This run uses the ASAP7 PDK with modified .lib files. The gates' delay, capacitance and power values were changed, so the results differ from those of the original ASAP7. The other PDK files (.lef, .gds, wire RC) are unchanged.

==> src/rtl/pipe_ctrl_pkg.sv <==
// Shared definitions for the pipeline controller.
// Contents:
//   state_e          controller FSM state encoding
//   load_use_hazard  detects an ID-stage read of a load result still in EX
package pipe_ctrl_pkg;

    typedef enum logic [1:0] {
        ST_IDLE    = 2'd0,
        ST_LS_WAIT = 2'd1,
        ST_FLUSH   = 2'd2
    } state_e;

    // A load in EX whose destination (other than x0) is a source of the ID instruction.
    function automatic logic load_use_hazard(
        input logic       ex_is_load,
        input logic [4:0] ex_rd,
        input logic [4:0] rs1,
        input logic [4:0] rs2
    );
        return ex_is_load && (ex_rd != 5'd0) && ((ex_rd == rs1) || (ex_rd == rs2));
    endfunction

endpackage

==> src/rtl/pipe_ctrl.sv <==
// Pipeline controller: arbitrates jump redirects, data-memory load/store stalls
// and load-use hazard stalls.
// Ports:
//   clk, rst_n                   clock, asynchronous active-low reset
//   jump_i, jump_addr_i          taken jump pulse and target from EXU
//   ls_start_i, ls_we_i          load/store request pulse and direction
//   mem_ack_i                    data-memory completion
//   id_rs1_i, id_rs2_i           ID-stage source registers
//   ex_rd_i, ex_is_load_i        EX-stage destination register and load flag
//   jump_hold_o                  NOP-inject into IDU
//   ls_hold_o, pc_hold_o         freeze IDU/EXU registers, freeze PC/IFU
//   pc_load_o, pc_target_o       PC redirect and target
//   mem_req_o, mem_we_o          registered data-memory request
//   ls_err_o                     one-cycle pulse on load/store timeout abort
module pipe_ctrl
    import pipe_ctrl_pkg::*;
#(
    parameter int unsigned FLUSH_CYCLES = 2,
    parameter int unsigned LS_TIMEOUT   = 15
) (
    input  logic        clk,
    input  logic        rst_n,
    input  logic        jump_i,
    input  logic [31:0] jump_addr_i,
    input  logic        ls_start_i,
    input  logic        ls_we_i,
    input  logic        mem_ack_i,
    input  logic [4:0]  id_rs1_i,
    input  logic [4:0]  id_rs2_i,
    input  logic [4:0]  ex_rd_i,
    input  logic        ex_is_load_i,
    output logic        jump_hold_o,
    output logic        ls_hold_o,
    output logic        pc_hold_o,
    output logic        pc_load_o,
    output logic [31:0] pc_target_o,
    output logic        mem_req_o,
    output logic        mem_we_o,
    output logic        ls_err_o
);

    // A jump taken from IDLE/FLUSH already spent one hold cycle in the redirect
    // cycle; a deferred jump spends its whole hold inside FLUSH.
    localparam logic [2:0] FLUSH_RELOAD = 3'(FLUSH_CYCLES - 1);
    localparam logic [2:0] FLUSH_FULL   = 3'(FLUSH_CYCLES);
    localparam logic [7:0] TMO_LAST     = 8'(LS_TIMEOUT - 1);
    localparam bit         SHORT_FLUSH  = (FLUSH_CYCLES == 1);

    state_e      state_q, state_d;
    logic [2:0]  flush_cnt_q, flush_cnt_d;
    logic [7:0]  tmo_cnt_q, tmo_cnt_d;
    logic [32:0] pend_q, pend_d;          // {valid, target} of a deferred jump
    logic        mem_req_q, mem_req_d;
    logic        mem_we_q, mem_we_d;
    logic        ls_err_q, ls_err_d;
    logic        lu_stall_q, lu_stall_d;  // load-use stall issued last cycle

    logic        jump_hold_s, ls_hold_s, pc_hold_s, pc_load_s;
    logic [31:0] pc_target_s;
    logic        ls_exit_s;
    logic        hazard_s;

    // Next-state and combinational hold/redirect decode.
    always_comb begin
        state_d     = state_q;
        flush_cnt_d = flush_cnt_q;
        tmo_cnt_d   = tmo_cnt_q;
        pend_d      = pend_q;
        mem_req_d   = mem_req_q;
        mem_we_d    = mem_we_q;
        ls_err_d    = 1'b0;
        lu_stall_d  = 1'b0;
        jump_hold_s = 1'b0;
        ls_hold_s   = 1'b0;
        pc_hold_s   = 1'b0;
        pc_load_s   = 1'b0;
        pc_target_s = 32'd0;
        ls_exit_s   = 1'b0;
        hazard_s    = load_use_hazard(ex_is_load_i, ex_rd_i, id_rs1_i, id_rs2_i);

        case (state_q)
            ST_IDLE: begin
                if (ls_start_i) begin
                    // Load/store goes first; a simultaneous jump is deferred.
                    ls_hold_s = 1'b1;
                    pc_hold_s = 1'b1;
                    mem_req_d = 1'b1;
                    mem_we_d  = ls_we_i;
                    tmo_cnt_d = 8'd0;
                    state_d   = ST_LS_WAIT;
                    if (jump_i) begin
                        pend_d = {1'b1, jump_addr_i};
                    end else begin
                        pend_d = pend_q;
                    end
                end else if (jump_i) begin
                    pc_load_s   = 1'b1;
                    pc_target_s = jump_addr_i;
                    jump_hold_s = 1'b1;
                    flush_cnt_d = FLUSH_RELOAD;
                    state_d     = SHORT_FLUSH ? ST_IDLE : ST_FLUSH;
                end else if (hazard_s && !lu_stall_q) begin
                    // The frozen EX stage keeps the hazard visible; stall only once.
                    ls_hold_s  = 1'b1;
                    pc_hold_s  = 1'b1;
                    lu_stall_d = 1'b1;
                end else begin
                    state_d = ST_IDLE;
                end
            end

            ST_LS_WAIT: begin
                ls_hold_s = 1'b1;
                pc_hold_s = 1'b1;
                tmo_cnt_d = tmo_cnt_q + 8'd1;
                if (jump_i) begin
                    pend_d = {1'b1, jump_addr_i};
                end else begin
                    pend_d = pend_q;
                end
                if (mem_ack_i) begin
                    ls_exit_s = 1'b1;
                end else if (tmo_cnt_q == TMO_LAST) begin
                    ls_exit_s = 1'b1;
                    ls_err_d  = 1'b1;
                end else begin
                    ls_exit_s = 1'b0;
                end
                if (ls_exit_s) begin
                    mem_req_d = 1'b0;
                    mem_we_d  = 1'b0;
                    tmo_cnt_d = 8'd0;
                    if (jump_i || pend_q[32]) begin
                        flush_cnt_d = FLUSH_FULL;
                        state_d     = ST_FLUSH;
                    end else begin
                        state_d = ST_IDLE;
                    end
                end else begin
                    state_d = ST_LS_WAIT;
                end
            end

            ST_FLUSH: begin
                jump_hold_s = 1'b1;
                if (jump_i) begin
                    // A newer jump supersedes whatever was in flight.
                    pc_load_s   = 1'b1;
                    pc_target_s = jump_addr_i;
                    pend_d      = 33'd0;
                    flush_cnt_d = FLUSH_RELOAD;
                    state_d     = SHORT_FLUSH ? ST_IDLE : ST_FLUSH;
                end else begin
                    if (pend_q[32]) begin
                        pc_load_s   = 1'b1;
                        pc_target_s = pend_q[31:0];
                        pend_d      = 33'd0;
                    end else begin
                        pend_d = pend_q;
                    end
                    if (flush_cnt_q <= 3'd1) begin
                        flush_cnt_d = 3'd0;
                        state_d     = ST_IDLE;
                    end else begin
                        flush_cnt_d = flush_cnt_q - 3'd1;
                        state_d     = ST_FLUSH;
                    end
                end
            end

            default: begin
                state_d     = ST_IDLE;
                flush_cnt_d = 3'd0;
                tmo_cnt_d   = 8'd0;
                pend_d      = 33'd0;
                mem_req_d   = 1'b0;
                mem_we_d    = 1'b0;
            end
        endcase

        // Redirect has priority over any PC freeze.
        if (pc_load_s) begin
            pc_hold_s = 1'b0;
        end else begin
            pc_hold_s = pc_hold_s;
        end
    end

    // State and counter registers.
    always_ff @(posedge clk or negedge rst_n) begin
        if (!rst_n) begin
            state_q     <= ST_IDLE;
            flush_cnt_q <= 3'd0;
            tmo_cnt_q   <= 8'd0;
            pend_q      <= 33'd0;
            mem_req_q   <= 1'b0;
            mem_we_q    <= 1'b0;
            ls_err_q    <= 1'b0;
            lu_stall_q  <= 1'b0;
        end else begin
            state_q     <= state_d;
            flush_cnt_q <= flush_cnt_d;
            tmo_cnt_q   <= tmo_cnt_d;
            pend_q      <= pend_d;
            mem_req_q   <= mem_req_d;
            mem_we_q    <= mem_we_d;
            ls_err_q    <= ls_err_d;
            lu_stall_q  <= lu_stall_d;
        end
    end

    // Combinational outputs are forced low while reset is held.
    assign jump_hold_o = rst_n & jump_hold_s;
    assign ls_hold_o   = rst_n & ls_hold_s;
    assign pc_hold_o   = rst_n & pc_hold_s;
    assign pc_load_o   = rst_n & pc_load_s;
    assign pc_target_o = rst_n ? pc_target_s : 32'd0;
    assign mem_req_o   = mem_req_q;
    assign mem_we_o    = mem_we_q;
    assign ls_err_o    = ls_err_q;

endmodule
==> config.mk <==
export PLATFORM = asap7
export DESIGN_NAME = pipe_ctrl
export DESIGN_NICKNAME = d
export VERILOG_FILES = /design/src/rtl/pipe_ctrl_pkg.sv /design/src/rtl/pipe_ctrl.sv
export SDC_FILE = /design/constraint.sdc
export NUM_CORES = 1
export LEC_CHECK = 0
export BC_NLDM_LIB_FILES = /design/modified/asap7sc7p5t_AO_RVT_FF_nldm_211120.lib /design/modified/asap7sc7p5t_INVBUF_RVT_FF_nldm_220122.lib /design/modified/asap7sc7p5t_OA_RVT_FF_nldm_211120.lib /design/modified/asap7sc7p5t_SIMPLE_RVT_FF_nldm_211120.lib /design/modified/asap7sc7p5t_SEQ_RVT_FF_nldm_220123.lib
export BUFFER_PORTS_ARGS = -buffer_cell BUFx2_ASAP7_75t_R
export CORE_ASPECT_RATIO = 0.75
export CORE_MARGIN = 1.5
export CORE_UTILIZATION = 53
export CORNER = BC
export CTS_BUF_LIST = BUFx4_ASAP7_75t_R BUFx8_ASAP7_75t_R
export DETAILED_ROUTE_END_ITERATION = 6
export GPL_ROUTABILITY_DRIVEN = 0
export PLACE_DENSITY_LB_ADDON = 0.08
export SLEW_MARGIN = 20
export SYNTH_ARGS = -nofsm -noshare
export SYNTH_HDL_FRONTEND = slang
export SYNTH_SLANG_ARGS = --single-unit
export TNS_END_PERCENT = 50
==> constraint.sdc <==
# times in ps, capacitances in fF
create_clock -name clk -period 410 [get_ports clk]
set_input_delay 41 -clock clk [delete_from_list [all_inputs] [get_ports clk]]
set_output_delay 41 -clock clk [all_outputs]
set_load 1 [all_outputs]
==> asap7_excerpts/config.mk <==
# Some lines of asap7/config.mk
# The design's config.mk overrides what is set with ?=.
export DONT_USE_CELLS          = *x1p*_ASAP7* *xp*_ASAP7*
export DONT_USE_CELLS          += SDF* ICG*
export IO_PLACER_H             ?= M4
export IO_PLACER_V             ?= M5
export PLACE_DENSITY ?= 0.60
export MIN_ROUTING_LAYER       ?= M2
export MIN_CLK_ROUTING_LAYER   ?= M4
export MAX_ROUTING_LAYER       ?= M7
==> asap7_excerpts/tech.lef <==
# Some lines of asap7/lef/asap7_tech_1x_201209.lef
LAYER M2
  TYPE ROUTING ;
  DIRECTION HORIZONTAL ;
  WIDTH 0.018 ;
  PITCH 0.045 0.036 ;
END M2
LAYER M3
  TYPE ROUTING ;
  DIRECTION VERTICAL ;
  PITCH 0.036 ;
  WIDTH 0.018 ;
END M3
LAYER M4
  TYPE ROUTING ;
  DIRECTION HORIZONTAL ;
  PITCH 0.048 ;
  WIDTH 0.024 ;
END M4
LAYER M5
  TYPE ROUTING ;
  DIRECTION VERTICAL ;
  PITCH 0.048 ;
  WIDTH 0.024 ;
END M5
LAYER M6
  TYPE ROUTING ;
  DIRECTION HORIZONTAL ;
  PITCH 0.064 ;
  WIDTH 0.032 ;
END M6
LAYER M7
  TYPE ROUTING ;
  DIRECTION VERTICAL ;
  PITCH 0.064 ;
  WIDTH 0.032 ;
  TYPE ROUTING ;
  DIRECTION VERTICAL ;
END M7
# Some lines of asap7/lef/asap7sc7p5t_28_R_1x_220121a.lef
SITE asap7sc7p5t
  CLASS CORE ;
  SIZE 0.054 BY 0.270 ;
END asap7sc7p5t
==> asap7_excerpts/setRC.tcl <==
# Some lines of asap7/setRC.tcl
# Resistance in kohm and capacitance in fF, per um of wire. Final timing uses extracted values instead.
set_layer_rc -layer M2 -resistance 4.62311E-02 -capacitance 1.84542E-01
set_layer_rc -layer M3 -resistance 3.63251E-02 -capacitance 1.53955E-01
set_layer_rc -layer M4 -resistance 2.03083E-02 -capacitance 1.89434E-01
set_layer_rc -layer M5 -resistance 1.93005E-02 -capacitance 1.71593E-01
set_layer_rc -layer M6 -resistance 1.18619E-02 -capacitance 1.76146E-01
set_layer_rc -layer M7 -resistance 1.25311E-02 -capacitance 1.47030E-01
set_wire_rc -signal -resistance 3.23151E-02 -capacitance 1.73323E-01
set_wire_rc -clock -resistance 5.13971E-02 -capacitance 1.44549E-01
==> asap7_excerpts/modified/cells.lib <==
/* modified .lib: these are not the original PDK's values */
/* An excerpt, not the whole library; the values are the modified ones that the flow read. Cells:
   for some kinds of gate, the type with the most total area after synthesis of the first run. Some
   cells of the worst setup path after layout of the first run are included. Some of that path's
   arcs have their delay table, with only the index points near the path's slews and loads. Further
   tables are examples, with their first few index points only. Units and nominal conditions, the
   same in each file, are given once. Other cells, attributes and tables are omitted. */
/* /design/modified/asap7sc7p5t_AO_RVT_FF_nldm_211120.lib (modified) */
library (asap7sc7p5t_AO_RVT_FF_nldm_211120) {
  delay_model : table_lookup;
  capacitive_load_unit (1,ff);
  leakage_power_unit : "1pW";
  time_unit : "1ps";
  voltage_unit : "1V";
  nom_voltage : 0.77;
  lu_table_template (delay_template_7x7_x1) {
    variable_1 : input_net_transition;
    variable_2 : total_output_net_capacitance;
  }
  power_lut_template (power_template_7x7_x1) {
    variable_1 : input_transition_time;
    variable_2 : total_output_net_capacitance;
  }
  cell (AO22x1_ASAP7_75t_R) {
    area : 0.13122;
    leakage_power () {
      value : 58.2209;
    }
    pin (Y) {
      direction : output;
      function : "(A1 * A2) + (B1 * B2)";
      max_capacitance : 46.08;
      timing () {
        related_pin : "A1";
        timing_sense : positive_unate;
        timing_type : combinational;
        cell_rise (delay_template_7x7_x1) {
          index_1 ("5, 10, 20");
          index_2 ("0.72, 1.44");
          values ( \
            "28.893, 33.5132", \
            "30.6832, 35.2974", \
            "34.0658, 38.7018" \
          );
        }
      }
      internal_power () {
        related_pin : "B2";
        when : "(!A1 * !A2 * B1)";
        rise_power (power_template_7x7_x1) {
          index_1 ("5, 10");
          index_2 ("0.72, 1.44, 2.88");
          values ( \
            "0.123061, 0.128093, 0.133552", \
            "0.118886, 0.123624, 0.129149" \
          );
        }
      }
    }
    pin (A1) {
      direction : input;
      capacitance : 0.489843;
      rise_capacitance : 0.489843;
      fall_capacitance : 0.489567;
    }
    pin (A2) {
      direction : input;
      capacitance : 0.53229;
      rise_capacitance : 0.525755;
      fall_capacitance : 0.53229;
    }
    pin (B1) {
      direction : input;
      capacitance : 0.518593;
      rise_capacitance : 0.518593;
      fall_capacitance : 0.512467;
    }
    pin (B2) {
      direction : input;
      capacitance : 0.550032;
      rise_capacitance : 0.550032;
      fall_capacitance : 0.549351;
    }
  }
}
/* /design/modified/asap7sc7p5t_INVBUF_RVT_FF_nldm_220122.lib (modified) */
library (asap7sc7p5t_INVBUF_RVT_FF_nldm_211120) {
  lu_table_template (delay_template_7x7_x1) {
    variable_1 : input_net_transition;
    variable_2 : total_output_net_capacitance;
  }
  cell (BUFx2_ASAP7_75t_R) {
    area : 0.0729;
    leakage_power () {
      value : 106.984;
    }
    pin (Y) {
      direction : output;
      function : "A";
      max_capacitance : 92.16;
    }
    pin (A) {
      direction : input;
      capacitance : 0.698221;
      rise_capacitance : 0.698221;
      fall_capacitance : 0.697814;
    }
  }
  cell (BUFx3_ASAP7_75t_R) {
    area : 0.08748;
    pin (Y) {
      direction : output;
      function : "A";
      max_capacitance : 92.16;
      timing () {
        related_pin : "A";
        timing_sense : positive_unate;
        timing_type : combinational;
        cell_rise (delay_template_7x7_x1) {
          index_1 ("10, 20");
          index_2 ("1.44, 2.88");
          values ( \
            "22.4485, 25.2697", \
            "27.0616, 29.9165" \
          );
        }
      }
    }
    pin (A) {
      direction : input;
      capacitance : 0.839151;
      rise_capacitance : 0.838973;
      fall_capacitance : 0.839151;
    }
  }
  cell (BUFx6f_ASAP7_75t_R) {
    area : 0.1458;
    pin (Y) {
      direction : output;
      function : "A";
      max_capacitance : 184.32;
      timing () {
        related_pin : "A";
        timing_sense : positive_unate;
        timing_type : combinational;
        cell_fall (delay_template_7x7_x1) {
          index_1 ("20, 40, 80");
          index_2 ("5.76, 11.52, 23.04");
          values ( \
            "30.9248, 35.5595, 43.8519", \
            "38.6289, 43.4785, 51.9498", \
            "49.4759, 54.6914, 63.4591" \
          );
        }
      }
    }
    pin (A) {
      direction : input;
      capacitance : 1.61312;
      rise_capacitance : 1.61312;
      fall_capacitance : 1.60884;
    }
  }
  cell (INVx1_ASAP7_75t_R) {
    area : 0.04374;
    leakage_power () {
      value : 27.7238;
    }
    pin (Y) {
      direction : output;
      function : "!A";
      max_capacitance : 46.08;
      timing () {
        related_pin : "A";
        timing_sense : negative_unate;
        timing_type : combinational;
        cell_fall (delay_template_7x7_x1) {
          index_1 ("40, 80");
          index_2 ("0.72, 1.44, 2.88, 5.76");
          values ( \
            "9.44453, 13.1469, 18.8812, 27.5224", \
            "11.7222, 16.6902, 24.2612, 35.9832" \
          );
        }
      }
    }
    pin (A) {
      direction : input;
      capacitance : 1.04609;
      rise_capacitance : 1.04603;
      fall_capacitance : 1.04609;
    }
  }
}
/* /design/modified/asap7sc7p5t_OA_RVT_FF_nldm_211120.lib (modified) */
library (asap7sc7p5t_OA_RVT_FF_nldm_211120) {
  lu_table_template (delay_template_7x7_x1) {
    variable_1 : input_net_transition;
    variable_2 : total_output_net_capacitance;
  }
  power_lut_template (power_template_7x7_x1) {
    variable_1 : input_transition_time;
    variable_2 : total_output_net_capacitance;
  }
  cell (OA21x2_ASAP7_75t_R) {
    area : 0.10206;
    leakage_power () {
      value : 145.623;
    }
    pin (Y) {
      direction : output;
      function : "(A1 * B) + (A2 * B)";
      max_capacitance : 92.16;
      timing () {
        related_pin : "A2";
        timing_sense : positive_unate;
        timing_type : combinational;
        cell_fall (delay_template_7x7_x1) {
          index_1 ("20, 40, 80");
          index_2 ("1.44, 2.88");
          values ( \
            "37.4665, 41.7711", \
            "45.7218, 50.2058", \
            "57.6388, 62.3452" \
          );
        }
      }
      internal_power () {
        related_pin : "B";
        when : "(!A1 * A2)";
        rise_power (power_template_7x7_x1) {
          index_1 ("5, 10, 20");
          index_2 ("1.44, 2.88");
          values ( \
            "0.163614, 0.171186", \
            "0.159168, 0.166237", \
            "0.155584, 0.160643" \
          );
        }
      }
    }
    pin (A1) {
      direction : input;
      capacitance : 0.711111;
      rise_capacitance : 0.701638;
      fall_capacitance : 0.711111;
    }
    pin (A2) {
      direction : input;
      capacitance : 0.745763;
      rise_capacitance : 0.745763;
      fall_capacitance : 0.745684;
    }
    pin (B) {
      direction : input;
      capacitance : 0.731769;
      rise_capacitance : 0.731769;
      fall_capacitance : 0.72364;
    }
  }
}
/* /design/modified/asap7sc7p5t_SIMPLE_RVT_FF_nldm_211120.lib (modified) */
library (asap7sc7p5t_SIMPLE_RVT_FF_nldm_250407) {
  lu_table_template (delay_template_7x7) {
    variable_1 : input_net_transition;
    variable_2 : total_output_net_capacitance;
  }
  cell (AND2x2_ASAP7_75t_R) {
    area : 0.08748;
    cell_leakage_power : 73.1116;
    leakage_power () {
      value : 73.1116;
    }
    pin (Y) {
      direction : output;
      function : "(A * B)";
      max_capacitance : 92.16;
      timing () {
        related_pin : "A";
        timing_sense : positive_unate;
        timing_type : combinational;
        cell_rise (delay_template_7x7) {
          index_1 ("5, 10");
          index_2 ("1.44, 2.88");
          values ( \
            "25.8012, 30.2192", \
            "27.5234, 31.9371" \
          );
        }
      }
    }
    pin (A) {
      direction : input;
      capacitance : 0.689943;
      rise_capacitance : 0.689943;
      fall_capacitance : 0.676168;
    }
    pin (B) {
      direction : input;
      capacitance : 0.703953;
      rise_capacitance : 0.70289;
      fall_capacitance : 0.703953;
    }
  }
  cell (NAND2x1_ASAP7_75t_R) {
    area : 0.08748;
    cell_leakage_power : 107.344;
    leakage_power () {
      value : 107.344;
    }
    pin (Y) {
      direction : output;
      function : "(!A) + (!B)";
      max_capacitance : 46.08;
      timing () {
        related_pin : "A";
        timing_sense : negative_unate;
        timing_type : combinational;
        cell_rise (delay_template_7x7) {
          index_1 ("5, 10, 20");
          index_2 ("0.72, 1.44, 2.88");
          values ( \
            "9.30593, 11.7086, 16.3792", \
            "11.2728, 13.6898, 18.3922", \
            "14.7532, 17.6291, 22.5168" \
          );
        }
      }
    }
    pin (A) {
      direction : input;
      capacitance : 1.15451;
      rise_capacitance : 1.15451;
      fall_capacitance : 1.11848;
    }
    pin (B) {
      direction : input;
      capacitance : 1.15619;
      rise_capacitance : 1.15447;
      fall_capacitance : 1.15619;
    }
  }
  cell (NOR2x1_ASAP7_75t_R) {
    area : 0.08748;
    cell_leakage_power : 69.7268;
    leakage_power () {
      value : 69.7268;
    }
    pin (Y) {
      direction : output;
      function : "(!A * !B)";
      max_capacitance : 46.08;
      timing () {
        related_pin : "B";
        timing_sense : negative_unate;
        timing_type : combinational;
        cell_rise (delay_template_7x7) {
          index_1 ("10, 20, 40");
          index_2 ("0.72, 1.44, 2.88");
          values ( \
            "7.71829, 9.9016, 13.908", \
            "9.57469, 12.4976, 17.1868", \
            "12.0618, 15.8611, 21.984" \
          );
        }
      }
    }
    pin (A) {
      direction : input;
      capacitance : 1.44896;
      rise_capacitance : 1.40016;
      fall_capacitance : 1.44896;
    }
    pin (B) {
      direction : input;
      capacitance : 1.46857;
      rise_capacitance : 1.46857;
      fall_capacitance : 1.46597;
    }
  }
  cell (OR3x1_ASAP7_75t_R) {
    area : 0.08748;
    cell_leakage_power : 77.1751;
    leakage_power () {
      value : 77.1751;
    }
    pin (Y) {
      direction : output;
      function : "(A) + (B) + (C)";
      max_capacitance : 46.08;
    }
    pin (A) {
      direction : input;
      capacitance : 0.934784;
      rise_capacitance : 0.934784;
      fall_capacitance : 0.933028;
    }
    pin (B) {
      direction : input;
      capacitance : 0.876857;
      rise_capacitance : 0.860088;
      fall_capacitance : 0.876857;
    }
    pin (C) {
      direction : input;
      capacitance : 0.924163;
      rise_capacitance : 0.905423;
      fall_capacitance : 0.924163;
    }
  }
  cell (OR4x2_ASAP7_75t_R) {
    area : 0.11664;
    pin (Y) {
      direction : output;
      function : "(A) + (B) + (C) + (D)";
      max_capacitance : 92.16;
      timing () {
        related_pin : "A";
        timing_sense : positive_unate;
        timing_type : combinational;
        cell_fall (delay_template_7x7) {
          index_1 ("20, 40, 80");
          index_2 ("5.76, 11.52, 23.04");
          values ( \
            "58.1019, 70.5486, 92.0405", \
            "66.2142, 78.6711, 100.213", \
            "79.221, 91.9091, 113.732" \
          );
        }
      }
    }
    pin (A) {
      direction : input;
      capacitance : 0.939443;
      rise_capacitance : 0.939443;
      fall_capacitance : 0.937801;
    }
    pin (B) {
      direction : input;
      capacitance : 0.877977;
      rise_capacitance : 0.86125;
      fall_capacitance : 0.877977;
    }
    pin (C) {
      direction : input;
      capacitance : 0.874707;
      rise_capacitance : 0.857266;
      fall_capacitance : 0.874707;
    }
    pin (D) {
      direction : input;
      capacitance : 0.900492;
      rise_capacitance : 0.880899;
      fall_capacitance : 0.900492;
    }
  }
  cell (TIEHIx1_ASAP7_75t_R) {
    area : 0.04374;
    cell_leakage_power : 0.968628;
    leakage_power () {
      value : 0.968628;
    }
    pin (H) {
      direction : output;
      function : "1";
    }
  }
  cell (XNOR2x2_ASAP7_75t_R) {
    area : 0.16038;
    cell_leakage_power : 230.004;
    leakage_power () {
      value : 230.004;
    }
    pin (Y) {
      direction : output;
      function : "(A * B) + (!A * !B)";
      max_capacitance : 92.16;
      timing () {
        related_pin : "A";
        timing_sense : non_unate;
        timing_type : combinational;
        cell_rise (delay_template_7x7) {
          index_1 ("5, 10, 20");
          index_2 ("1.44, 2.88");
          values ( \
            "34.2132, 37.9545", \
            "36.1197, 39.8698", \
            "39.4563, 43.2016" \
          );
        }
      }
    }
    pin (A) {
      direction : input;
      capacitance : 1.53678;
      rise_capacitance : 1.52768;
      fall_capacitance : 1.53678;
    }
    pin (B) {
      direction : input;
      capacitance : 1.44036;
      rise_capacitance : 1.44036;
      fall_capacitance : 1.30387;
    }
  }
}
/* /design/modified/asap7sc7p5t_SEQ_RVT_FF_nldm_220123.lib (modified) */
library (asap7sc7p5t_SEQ_RVT_FF_nldm_220123) {
  lu_table_template (delay_template_7x7) {
    variable_1 : input_net_transition;
    variable_2 : total_output_net_capacitance;
  }
  power_lut_template (passive_power_template_7x1) {
    variable_1 : input_transition_time;
  }
  cell (DFFASRHQNx1_ASAP7_75t_R) {
    area : 0.37908;
    leakage_power () {
      value : 221.178;
    }
    pin (QN) {
      direction : output;
      function : "IQN";
      max_capacitance : 46.08;
      timing () {
        related_pin : "CLK";
        timing_sense : non_unate;
        timing_type : rising_edge;
        cell_rise (delay_template_7x7) {
          index_1 ("20, 40");
          index_2 ("1.44, 2.88");
          values ( \
            "76.4527, 86.4253", \
            "83.1674, 93.1427" \
          );
        }
      }
    }
    pin (CLK) {
      direction : input;
      capacitance : 0.493089;
      rise_capacitance : 0.493089;
      fall_capacitance : 0.492899;
      internal_power () {
        when : "(!D * !RESETN * !SETN * !QN)";
        rise_power (passive_power_template_7x1) {
          index_1 ("5, 10, 20");
          values ( \
            "0.21408, 0.210982, 0.207982" \
          );
        }
      }
    }
    pin (D) {
      direction : input;
      capacitance : 0.61096;
      rise_capacitance : 0.61096;
      fall_capacitance : 0.608101;
    }
    pin (RESETN) {
      direction : input;
      capacitance : 0.786851;
      rise_capacitance : 0.786851;
      fall_capacitance : 0.784297;
    }
    pin (SETN) {
      direction : input;
      capacitance : 1.14117;
      rise_capacitance : 1.13887;
      fall_capacitance : 1.14117;
    }
    ff (IQN,IQNN) {
      clear : "!SETN";
      clocked_on : "CLK";
      next_state : "!D";
      preset : "!RESETN";
    }
  }
}
Results with the modified .lib:
* After elaboration in Yosys (flattened, before gate mapping)
Index checks and enable logic that the tools add are counted.
** Operators by class
- $add $sub $neg :: 2
- $lt $le $gt $ge :: 1
- Equality and inequality tests :: 12
- Mux-type cells :: 52
- Bitwise gates (word level) :: 5
- Reductions and logical operators :: 12
** Operator list (count)
- $mux W32 :: 7
- $pmux W33 S3 :: 1
- $mux W33 :: 2
- $pmux W32 S2 :: 1
- $pmux W8 S3 :: 1
- $mux W1 :: 18
- $mux W3 :: 6
- $mux W8 :: 2
- $mux W2 :: 7
- $eq A5 B5 Y1 :: 2
- $ne A2 B2 Y1 const B :: 5
- $pmux W3 S3 :: 1
- $add A8 B1 Y8 const B :: 1
- $eq A8 B4 Y1 const B :: 1
- $pmux W1 S2 :: 3
- $pmux W1 S3 :: 2
- $pmux W2 S3 :: 1
- $reduce_bool A5 Y1 :: 1
- $and A1 B1 Y1 :: 4
- $ne A4 B4 Y1 const B :: 1
- $reduce_and A2 Y1 :: 2
- $reduce_and A4 Y1 :: 1
- $le A3 B1 Y1 const B :: 1
- $logic_and A1 B1 Y1 :: 3
- 9 further kinds :: 10
** Storage, ports and cells
- Register bits :: 50
- Input port bits :: 54
- Logic and storage cells :: 93

* Depth between registers and ports, before layout
Gate-level depths: netlist of the first run.
- Depth after elaboration :: 10
- Mapped depth :: 6

* Worst setup path before layout of the first run
No wires, ideal clock.
- Path kind :: reg-to-output
- From :: register state_q[1]
- To :: output pc_target_o[10]
- Arrival :: 301.8 ps
- Slack :: 67.2 ps
- Stages on the path, launching flop included :: 6
- Path buffers :: 2
- Cells stage by stage :: DFFASRHQNx1 > AND2x2 > OR3x1 > BUFx2 > BUFx2 > NOR2x1
** Between the ends
- Cells in the longest elaborated chain, start to end :: 3
- Elaborated cells between the ends (all ways) :: 4
- Those cells by class :: eq/ne: 1; mux: 2; reduce/logical: 1
** RTL lines
- start, declared :: line pipe_ctrl.sv:49 : state_e state_q, state_d;
- start signal, assigned :: line pipe_ctrl.sv:201 : state_q <= state_d;
- $eq A2 B2 Y1 or $logic_not A2 Y1 (tied branches) :: line pipe_ctrl.sv:81 : case (state_q)
- $pmux W32 S2 (*) :: line pipe_ctrl.sv:81
- $mux W32 (*) :: line pipe_ctrl.sv:217 : assign pc_target_o = rst_n ? pc_target_s : 32'd0;
- end, declared :: line pipe_ctrl.sv:36 : output logic [31:0] pc_target_o,
Every way passes the cells marked *; elsewhere a longest branch is shown, timed or not.

* Worst setup path after layout of the first run
- From :: register state_q[0]
- To :: output pc_target_o[11]
Same word-level chain as after synthesis.

* Cells and area after synthesis of the first run, for the excerpt's cell types
** Instances and area
- DFFASRHQNx1 :: count 50, area of all instances 18.954 um2
- AO22x1 :: count 31, area of all instances 4.068 um2
- OA21x2 :: count 35, area of all instances 3.572 um2
- NAND2x1 :: count 36, area of all instances 3.149 um2
- NOR2x1 :: count 33, area of all instances 2.887 um2
- INVx1 :: count 42, area of all instances 1.837 um2
- XNOR2x2 :: count 10, area of all instances 1.604 um2
- BUFx2 :: count 19, area of all instances 1.385 um2
- OR3x1 :: count 7, area of all instances 0.612 um2
- AND2x2 :: count 6, area of all instances 0.525 um2
- BUFx3 :: count 3, area of all instances 0.262 um2
- TIEHIx1 :: count 1, area of all instances 0.044 um2
- types not in the excerpt (24) :: count 55, area of all instances 6.867 um2
- total :: count 328, area of all instances 45.767 um2

* Worst setup path after layout of the first run, arc by arc
Extracted parasitics: loads include the wires, and delays are computed at the effective capacitance, not at the whole load.
** Launch
- Path kind :: reg-to-output
- Clock arrival at the launching flip-flop :: 79.1 ps
** Arc by arc
- DFFASRHQNx1 :: pins CLK to QN, transitions rise to rise, wire delay to the input 0.0 ps, input slew 36.6 ps, fanout 2, output load 2.31 fF, arc delay 88.0 ps
- INVx1 :: pins A to Y, transitions rise to fall, wire delay to the input 0.2 ps, input slew 41.2 ps, fanout 2, output load 2.11 fF, arc delay 15.8 ps
- OR4x2 :: pins A to Y, transitions fall to fall, wire delay to the input 0.2 ps, input slew 20.5 ps, fanout 4, output load 7.69 fF, arc delay 62.0 ps
- BUFx6f :: pins A to Y, transitions fall to fall, wire delay to the input 1.1 ps, input slew 43.3 ps, fanout 8, output load 9.45 fF, arc delay 42.0 ps
- OA21x2 :: pins A2 to Y, transitions fall to fall, wire delay to the input 1.4 ps, input slew 23.2 ps, fanout 1, output load 1.62 fF, arc delay 39.3 ps
- NOR2x1 :: pins B to Y, transitions fall to rise, wire delay to the input 0.1 ps, input slew 16.2 ps, fanout 1, output load 1.16 fF, arc delay 10.4 ps
- BUFx3 :: pins A to Y, transitions rise to rise, wire delay to the input 0.2 ps, input slew 13.3 ps, fanout 1, output load 1.64 fF, arc delay 24.3 ps
** End of the path
- Arrival :: 364.4 ps
- Required time :: 369.0 ps
- Slack :: 4.6 ps

Results with the modified .lib:
==> results_dict.tcl, run 1 <==
set metrics [dict create \
    drt_iter0_markers 101 \
    worst_slew_pin_slew_ps 143 \
    grt_pass1_wl_mm 1.74 \
    violations "hold timing" \
    drc 0 \
    relSlewSlack_pct 55.4 \
    overflow 0 \
    dpl.hpwl_um 774 \
    yosys.area_share.simple_pct 19.5 \
    arrival_ps 364 \
    cts_root_buf "BUFx4" \
    placed_area_um2 55.7 \
    synthCells 328 \
    seq_power_share_pct 32.8 \
    avgSynthCellArea_um2 0.140 \
    power.net_switching_mw 0.354 \
    start_util_pct 54.7 \
    postRouteAntennaNets 0 \
    crit_path_cell_trace "INVx1, OR4x2, BUFx6f, OA21x2, NOR2x1, BUFx3" \
    setup_ws_ps 4.56 \
    path_clk_slew_ps 37 \
    insertion_delay_ps 80 \
    p_int_mw 0.349 \
    totalWireLength_mm 1.07 \
    finalCritPeriodShare_pct 98.9 \
    reg2reg_setup_slack_ps 19 \
    antenna-diode-count 0 \
    synth_comb_area_leader "compound AO/OA/AOI/OAI gates" \
    critPathMaxStageDelay_ps 88 \
    power_density_nw_per_um2 11500 \
    area_delta_synth_final_pct 33.3 \
    fin_util_pct 72.9 \
    crit_buf_inv 3 \
    synth-seq-cells 50 \
    finalMaxSlewViolations 0 \
    io_buffer_count 92 \
    die-area_um2 152 \
    worst_hold_slack_ps -2.24 \
    p_comb_share_pct 54.7 \
    clkPwrFrac_pct 12.4 \
    crit_type "flip-flop to primary output" \
    synth_fa_ha_area_share_pct 0 \
    grt_max_degree 54 \
    place_ws_ps 52.0 \
    slowest_stage "DFFASRHQNx1" \
    netlist_area_um2 45.8 \
    cp_top_family "flip-flops" \
    skew_ps 5.35 \
    num_io_pins 93 \
    core_area_um2 83.7 \
    ys_warn_count 1 \
    use_m2_pct 19.7 \
    vias 3813 \
    start_kind "flip-flop" \
    yosysUniqueCellTypes 36 \
    p_sw_share_pct 50.3 \
    synth-xor-area-share_pct 4.21 \
    setup_violations 0 \
    wl_per_cell_um 1.87 \
    synth-compound-area-share_pct 26.9 \
    crit_fanout 8 \
    row_count 29 \
    nNetsFinal 566 \
    hold_path.class "input port to asynchronous set/reset pin" \
    numCtsBuffers 5 \
    busiest_layer "M2" \
    via_per_inst 6.68 \
    design_area_um2 61.0 \
    clock_path_buffers 2 \
    m4_usage_pct 3.14 \
    worst_setup_path_end_kind "primary output" \
    cp.required_ps 369 \
    die_h_um 11.0 \
    status "finished with violations" \
    htreeDepth 2 \
    hold_violations 4 \
    max_freq_ghz 2.47 \
    rsz0062_at_grt "true" \
    dieWidth_um 13.7 \
    drive_gt1_share_pct 44.6 \
    period_needed_ps 405 \
    grt_pass1_vias 3632 \
    drv_cap 0 \
    m3_usage_pct 16.3 \
    ir_worst_vdd_uv 4750 \
    leakage_nw 36.3 \
    track_usage_pct 8.49 \
    cts_tree "done" \
    cts.sinks 50 \
    drtPass1Iterations 2 \
    yosysSeqAreaShare_pct 41.4 \
]
==> cell type report <==
class / count / area (um2)
multi-input combinational: 212 / 23.2
fill: 461 / 22.7
sequential: 50 / 19.0
timing repair buffer: 151 / 12.4
tie: 50 / 2.19
inverter: 42 / 1.85
tap: 58 / 1.69
clock buffer: 5 / 0.510
clock inverter: 3 / 0.190
==> per-layer routing <==
metal | up-vias | routed length, um
M1 | 1423 | -
M2 | 2055 | 391
M3 | 285 | 503
M4 | 50 | 131
M5 | 0 | 43
M6 | 0 | 0
M7 | - | 0
==> cell usage after synthesis <==
master | instances | share of area, %
OR4x1 | 1 | 0.22
AND2x2 | 6 | 1.1
AOI221x1 | 2 | 0.89
OR3x1 | 7 | 1.3
AOI211x1 | 1 | 0.38
BUFx3 | 3 | 0.57
OA21x2 | 35 | 7.8
NOR2x1 | 33 | 6.3
XNOR2x2 | 10 | 3.5
AND3x1 | 4 | 0.76
AND5x1 | 2 | 0.51
AO211x2 | 1 | 0.51
XOR2x2 | 2 | 0.70
AO21x1 | 8 | 1.5
INVx1 | 42 | 4.0
OR5x1 | 1 | 0.25
OAI21x1 | 6 | 1.5
OA211x2 | 4 | 1.0
OR2x2 | 2 | 0.38
AO33x2 | 1 | 0.32
NAND2x1 | 36 | 6.9
OAI22x1 | 1 | 0.32
AND4x2 | 1 | 0.25
NOR3x1 | 1 | 0.35
AND5x2 | 1 | 0.64
AO22x2 | 2 | 0.64
OA22x2 | 1 | 0.32
AND4x1 | 2 | 0.45
BUFx4f | 1 | 0.25
DFFASRHQNx1 | 50 | 41
BUFx2 | 19 | 3.0
AO32x1 | 2 | 0.51
OA31x2 | 1 | 0.48
AO22x1 | 31 | 8.9
AOI21x1 | 7 | 1.8
TIEHIx1 | 1 | 0.096
==> worst register-to-register path: cells and delay by family (launching register included) <==
family | cells | stage delay (ps)
DFF | 1 | 91
buffers and inverters | 3 | 118
AOI/OAI and AO/OA | 3 | 160
==> layout by cell type, fill, tap and decap left out, types with 2 or more instances in the layout <==
cell type	synthesis	final
AOI221x1	2	2
INVx2	0	3
BUFx2	19	104
AND5x1	2	2
NAND2x1	36	36
AOI21x1	7	7
AND4x1	2	2
OA211x2	4	4
DFFASRHQNx1	50	50
OA21x2	35	35
OAI21x1	6	6
XNOR2x2	10	10
AO22x1	31	31
AO32x1	2	2
AO21x1	8	8
BUFx4	0	5
AO22x2	2	2
TIEHIx1	1	50
BUFx6f	0	9
AND2x2	6	6
BUFx3	3	36
OR3x1	7	6
NOR2x1	33	33
OR2x2	2	2
INVx1	42	41
AND3x1	4	4
XOR2x2	2	2
==> path summary, 6_finish.rpt <==
path / from / cells after the start / end
max in group asynchronous: rst_n / 3 / lu_stall_q
max: state_q[0] / 6 / pc_target_o[11]
max reg2reg: state_q[1] / 6 / pend_q[14]
min reg2reg: pend_q[19] / 1 / pend_q[19]
min: rst_n / 3 / pend_q[27]
min in group clk: jump_addr_i[0] / 3 / pend_q[0]
==> cell families after synthesis <==
kind of cell              Yosys count
buffers and inverters              65
xor gates and xnor gates           12
and+or+nand+nor                    97
AOI/OAI and AO/OA                 103
DFF                                50
other                               1
==> what timing repair did <==
action,4_1_cts,5_1_grt
endpoints found under the setup margin,33,33
hold endpoints to repair,84,5
setup buffers,4,1
gates resized for setup,15,33
pin swaps,2,3
hold buffers,35,5
cloned,3,1
==> power groups by stage <==
stage / Sequential, mW / Clock, mW / Combinational (mW)
global placement: 0.233 / 0 / 0.350
finish: 0.231 / 0.0874 / 0.385
detailed placement: 0.234 / 0 / 0.354
CTS: 0.231 / 0.0872 / 0.377
global route: 0.235 / 0.0926 / 0.404
floorplan: 0.225 / 0 / 0.295
==> flip-flops by register name, summed over array words and instances, names as in the netlist <==
name / count
pend_q: 33
tmo_cnt_q: 8
flush_cnt_q: 3
state_q: 2
ls_err_o: 1
lu_stall_q: 1
mem_req_o: 1
mem_we_o: 1
==> metrics by stage <==
stage | setup TNS [ps] | total power, mW | instances | hold slack [ps]
global placement | 0 | 0.582 | 514 | 71.7
CTS | 0 | 0.695 | 564 | 0.105
global route | -36.6 | 0.732 | 571 | 0.0799
floorplan | 0 | 0.520 | 377 | 12.1
finish | 0 | 0.703 | 571 | -2.24
detailed placement | 0 | 0.588 | 514 | 72.7
No activity file was read; power rests on OpenSTA's default activity.
==> run 2: changes to the inputs <==
--- a/config.mk
+++ b/config.mk
@@ -9,7 +9,7 @@
 export BUFFER_PORTS_ARGS = -buffer_cell BUFx2_ASAP7_75t_R
 export CORE_ASPECT_RATIO = 0.75
 export CORE_MARGIN = 1.5
-export CORE_UTILIZATION = 53
+export CORE_UTILIZATION = 56
 export CORNER = BC
 export CTS_BUF_LIST = BUFx4_ASAP7_75t_R BUFx8_ASAP7_75t_R
 export DETAILED_ROUTE_END_ITERATION = 6
==> constraint.sdc (replaced) <==
# times in ps, capacitances in fF
create_clock -name clk -period 390 [get_ports clk]
set_input_delay 39 -clock clk [delete_from_list [all_inputs] [get_ports clk]]
set_output_delay 39 -clock clk [all_outputs]
set_load 1 [all_outputs]
Results with the modified .lib:
==> run 2 against run 1 <==
Net effect:
- flip-flop and latch count stayed put
- the run ends with setup timing unresolved
- non-clock buffer count is 6 higher
- global-route usage is 0.11 points higher
- highest routed layer unchanged
- via count is 2.2% lower
- critical path depth stayed put
- worst hold slack better by 3.1 ps
- wire length is 3.4% lower
- clock power is 4.6% higher
- first-iteration DRC count is 27% lower
- final area is 0.69% higher
- die area is 4.1% lower
==> results_dict.tcl, run 2 (synthesis gave the netlist of run 1 again) <==
set metrics [dict create \
    cp.required_ps 351 \
    status "finished with violations" \
    antenna-diode-count 0 \
    hold_end "pend_q[3]" \
    start_util_pct 58.1 \
    overflow 0 \
    largest_reg_flops 33 \
    wl_m4_um 121 \
    period_needed_ps 404 \
    path_clk_slew_ps 36 \
    top_regs "pend_q (33), tmo_cnt_q (8), flush_cnt_q (3)" \
    postRouteAntennaNets 0 \
    worst_setup_path_end_kind "primary output" \
    via_per_inst 6.50 \
    max_freq_ghz 2.48 \
    num_io_pins 93 \
    violations "setup timing" \
    dieWidth_um 13.4 \
    reg2reg_setup_slack_ps 13 \
    relSlewSlack_pct 54.0 \
    grt_pass1_vias 3401 \
    slowest_stage "DFFASRHQNx1" \
    track_usage_pct 8.60 \
    insertion_delay_ps 79 \
    critPathMaxStageDelay_ps 87 \
    skew_ps 6.33 \
    io_buffer_count 92 \
    worst_slew_pin_slew_ps 147 \
    placed_area_um2 55.6 \
    start_kind "flip-flop" \
    drc 0 \
    area_delta_synth_final_pct 34.2 \
    ir_worst_vdd_uv 4340 \
    numCtsBuffers 5 \
    r2r-end "pend_q[13]" \
    wl_m2_um 393 \
    r2r_cells 6 \
    power_density_nw_per_um2 12100 \
    design_area_um2 61.4 \
    min_from "jump_addr_i[3]" \
    core_area_um2 78.8 \
    leakage_nw 36.6 \
    holdPathStages 3 \
    arrival_ps 365 \
    most-common-layout-cells "115 x BUFx2, 50 x DFFASRHQNx1, 50 x TIEHIx1" \
    hold_path.class "input port to flip-flop" \
    rsz0062_at_grt "true" \
    wl_per_cell_um 1.80 \
    die_h_um 10.8 \
    setup_violations 32 \
    fin_util_pct 78.0 \
    cts.sinks 50 \
    setup_ws_ps -14.0 \
    grt_max_degree 54 \
    totalWireLength_mm 1.03 \
    dpl.hpwl_um 735 \
    finalCritPeriodShare_pct 104 \
    vias 3730 \
    drive_gt1_share_pct 45.4 \
    nNetsFinal 572 \
    drv_cap 0 \
    hold_violations 0 \
    layout_commonest_cell "BUFx2" \
    crit_path_cell_trace "INVx1, OR4x2, BUFx6f, INVx2, AO33x2, BUFx3" \
    dr_wl_m3_um 470 \
    finalMaxSlewViolations 0 \
    clock_path_buffers 2 \
    critPathLaunch "state_q[0]" \
    cts_tree "done" \
    drtPass1Iterations 3 \
    die-area_um2 146 \
    htreeDepth 2 \
    cts_root_buf "BUFx4" \
    crit_fanout 6 \
    grt_pass1_wl_mm 1.63 \
    crit_type "flip-flop to primary output" \
    largest_register "pend_q" \
    row_count 28 \
    rr_startpoint "state_q[1]" \
    drt_iter0_markers 74 \
]
## run 2: area by class of cell
| cell class | instances | area (um2) |
|---|---|---|
| Multi-Input combinational cell | 212 | 23.3 |
| Clock buffer | 6 | 0.685 |
| Clock inverter | 1 | 0.0729 |
| Timing Repair Buffer | 157 | 12.8 |
| Sequential cell | 50 | 19.0 |
| Tap cell | 56 | 1.63 |
| Inverter | 42 | 1.85 |
| Tie cell | 50 | 2.19 |
| Fill cell | 428 | 17.4 |
## run 2: through the flow
stage / hold slack, ps / power [mW] / std cells / TNS [ps] / setup slack (ps)
after global placement: 69.8 / 0.611 / 513 / 0 / 36.1
final: 0.883 / 0.740 / 574 / -319 / -14.0
after CTS: 0.0390 / 0.732 / 566 / -419 / -16.8
after floorplan: 10.1 / 0.547 / 377 / 0 / 49.2
after global routing: 0.103 / 0.769 / 574 / -635 / -24.0
after detailed placement: 70.0 / 0.614 / 513 / 0 / 31.8
## run 2: power by group
part           leakage, nW  switching, mW  internal (mW)  total, mW
combinational         29.7          0.238          0.168      0.406
clock                0.697         0.0622         0.0293     0.0914
sequential            6.28         0.0666          0.176      0.243
total                 36.6          0.367          0.373      0.740
## run 2: per-layer routing
metal	share of wire, %	vias up	track usage [%]
M1	-	1434	-
M2	38	1996	20.0
M3	46	244	16.1
M4	12	56	3.15
M5	4.6	0	2.80
M6	0	0	0
M7	0	-	0
## run 2: critical path: cells and delay by family (launching register included)
kind | cells | cell delay [ps]
DFF | 1 | 87
buffers and inverters | 4 | 92
AOI/OAI and AO/OA | 1 | 41
and+or+nand+nor | 1 | 64
## run 2: worst max path at each step
stage,slack (ps),depth (start not counted),to
after floorplan,49,5,pc_target_o[10]
after global placement,36,5,pend_q[14]
after detailed placement,32,5,pend_q[12]
after CTS,-17,6,pc_target_o[31]
after global routing,-24,6,pc_target_o[19]
final,-14,6,pc_target_o[31]
## run 2: what timing repair did
item / in CTS / in global routing
gates cloned: 3 / 1
endpoints found under the setup margin: 33 / 38
setup buffers: 5 / 0
pin swaps: 2 / 3
resized for setup: 36 / 5
hold buffers: 38 / 7
hold endpoints to repair: 84 / 7
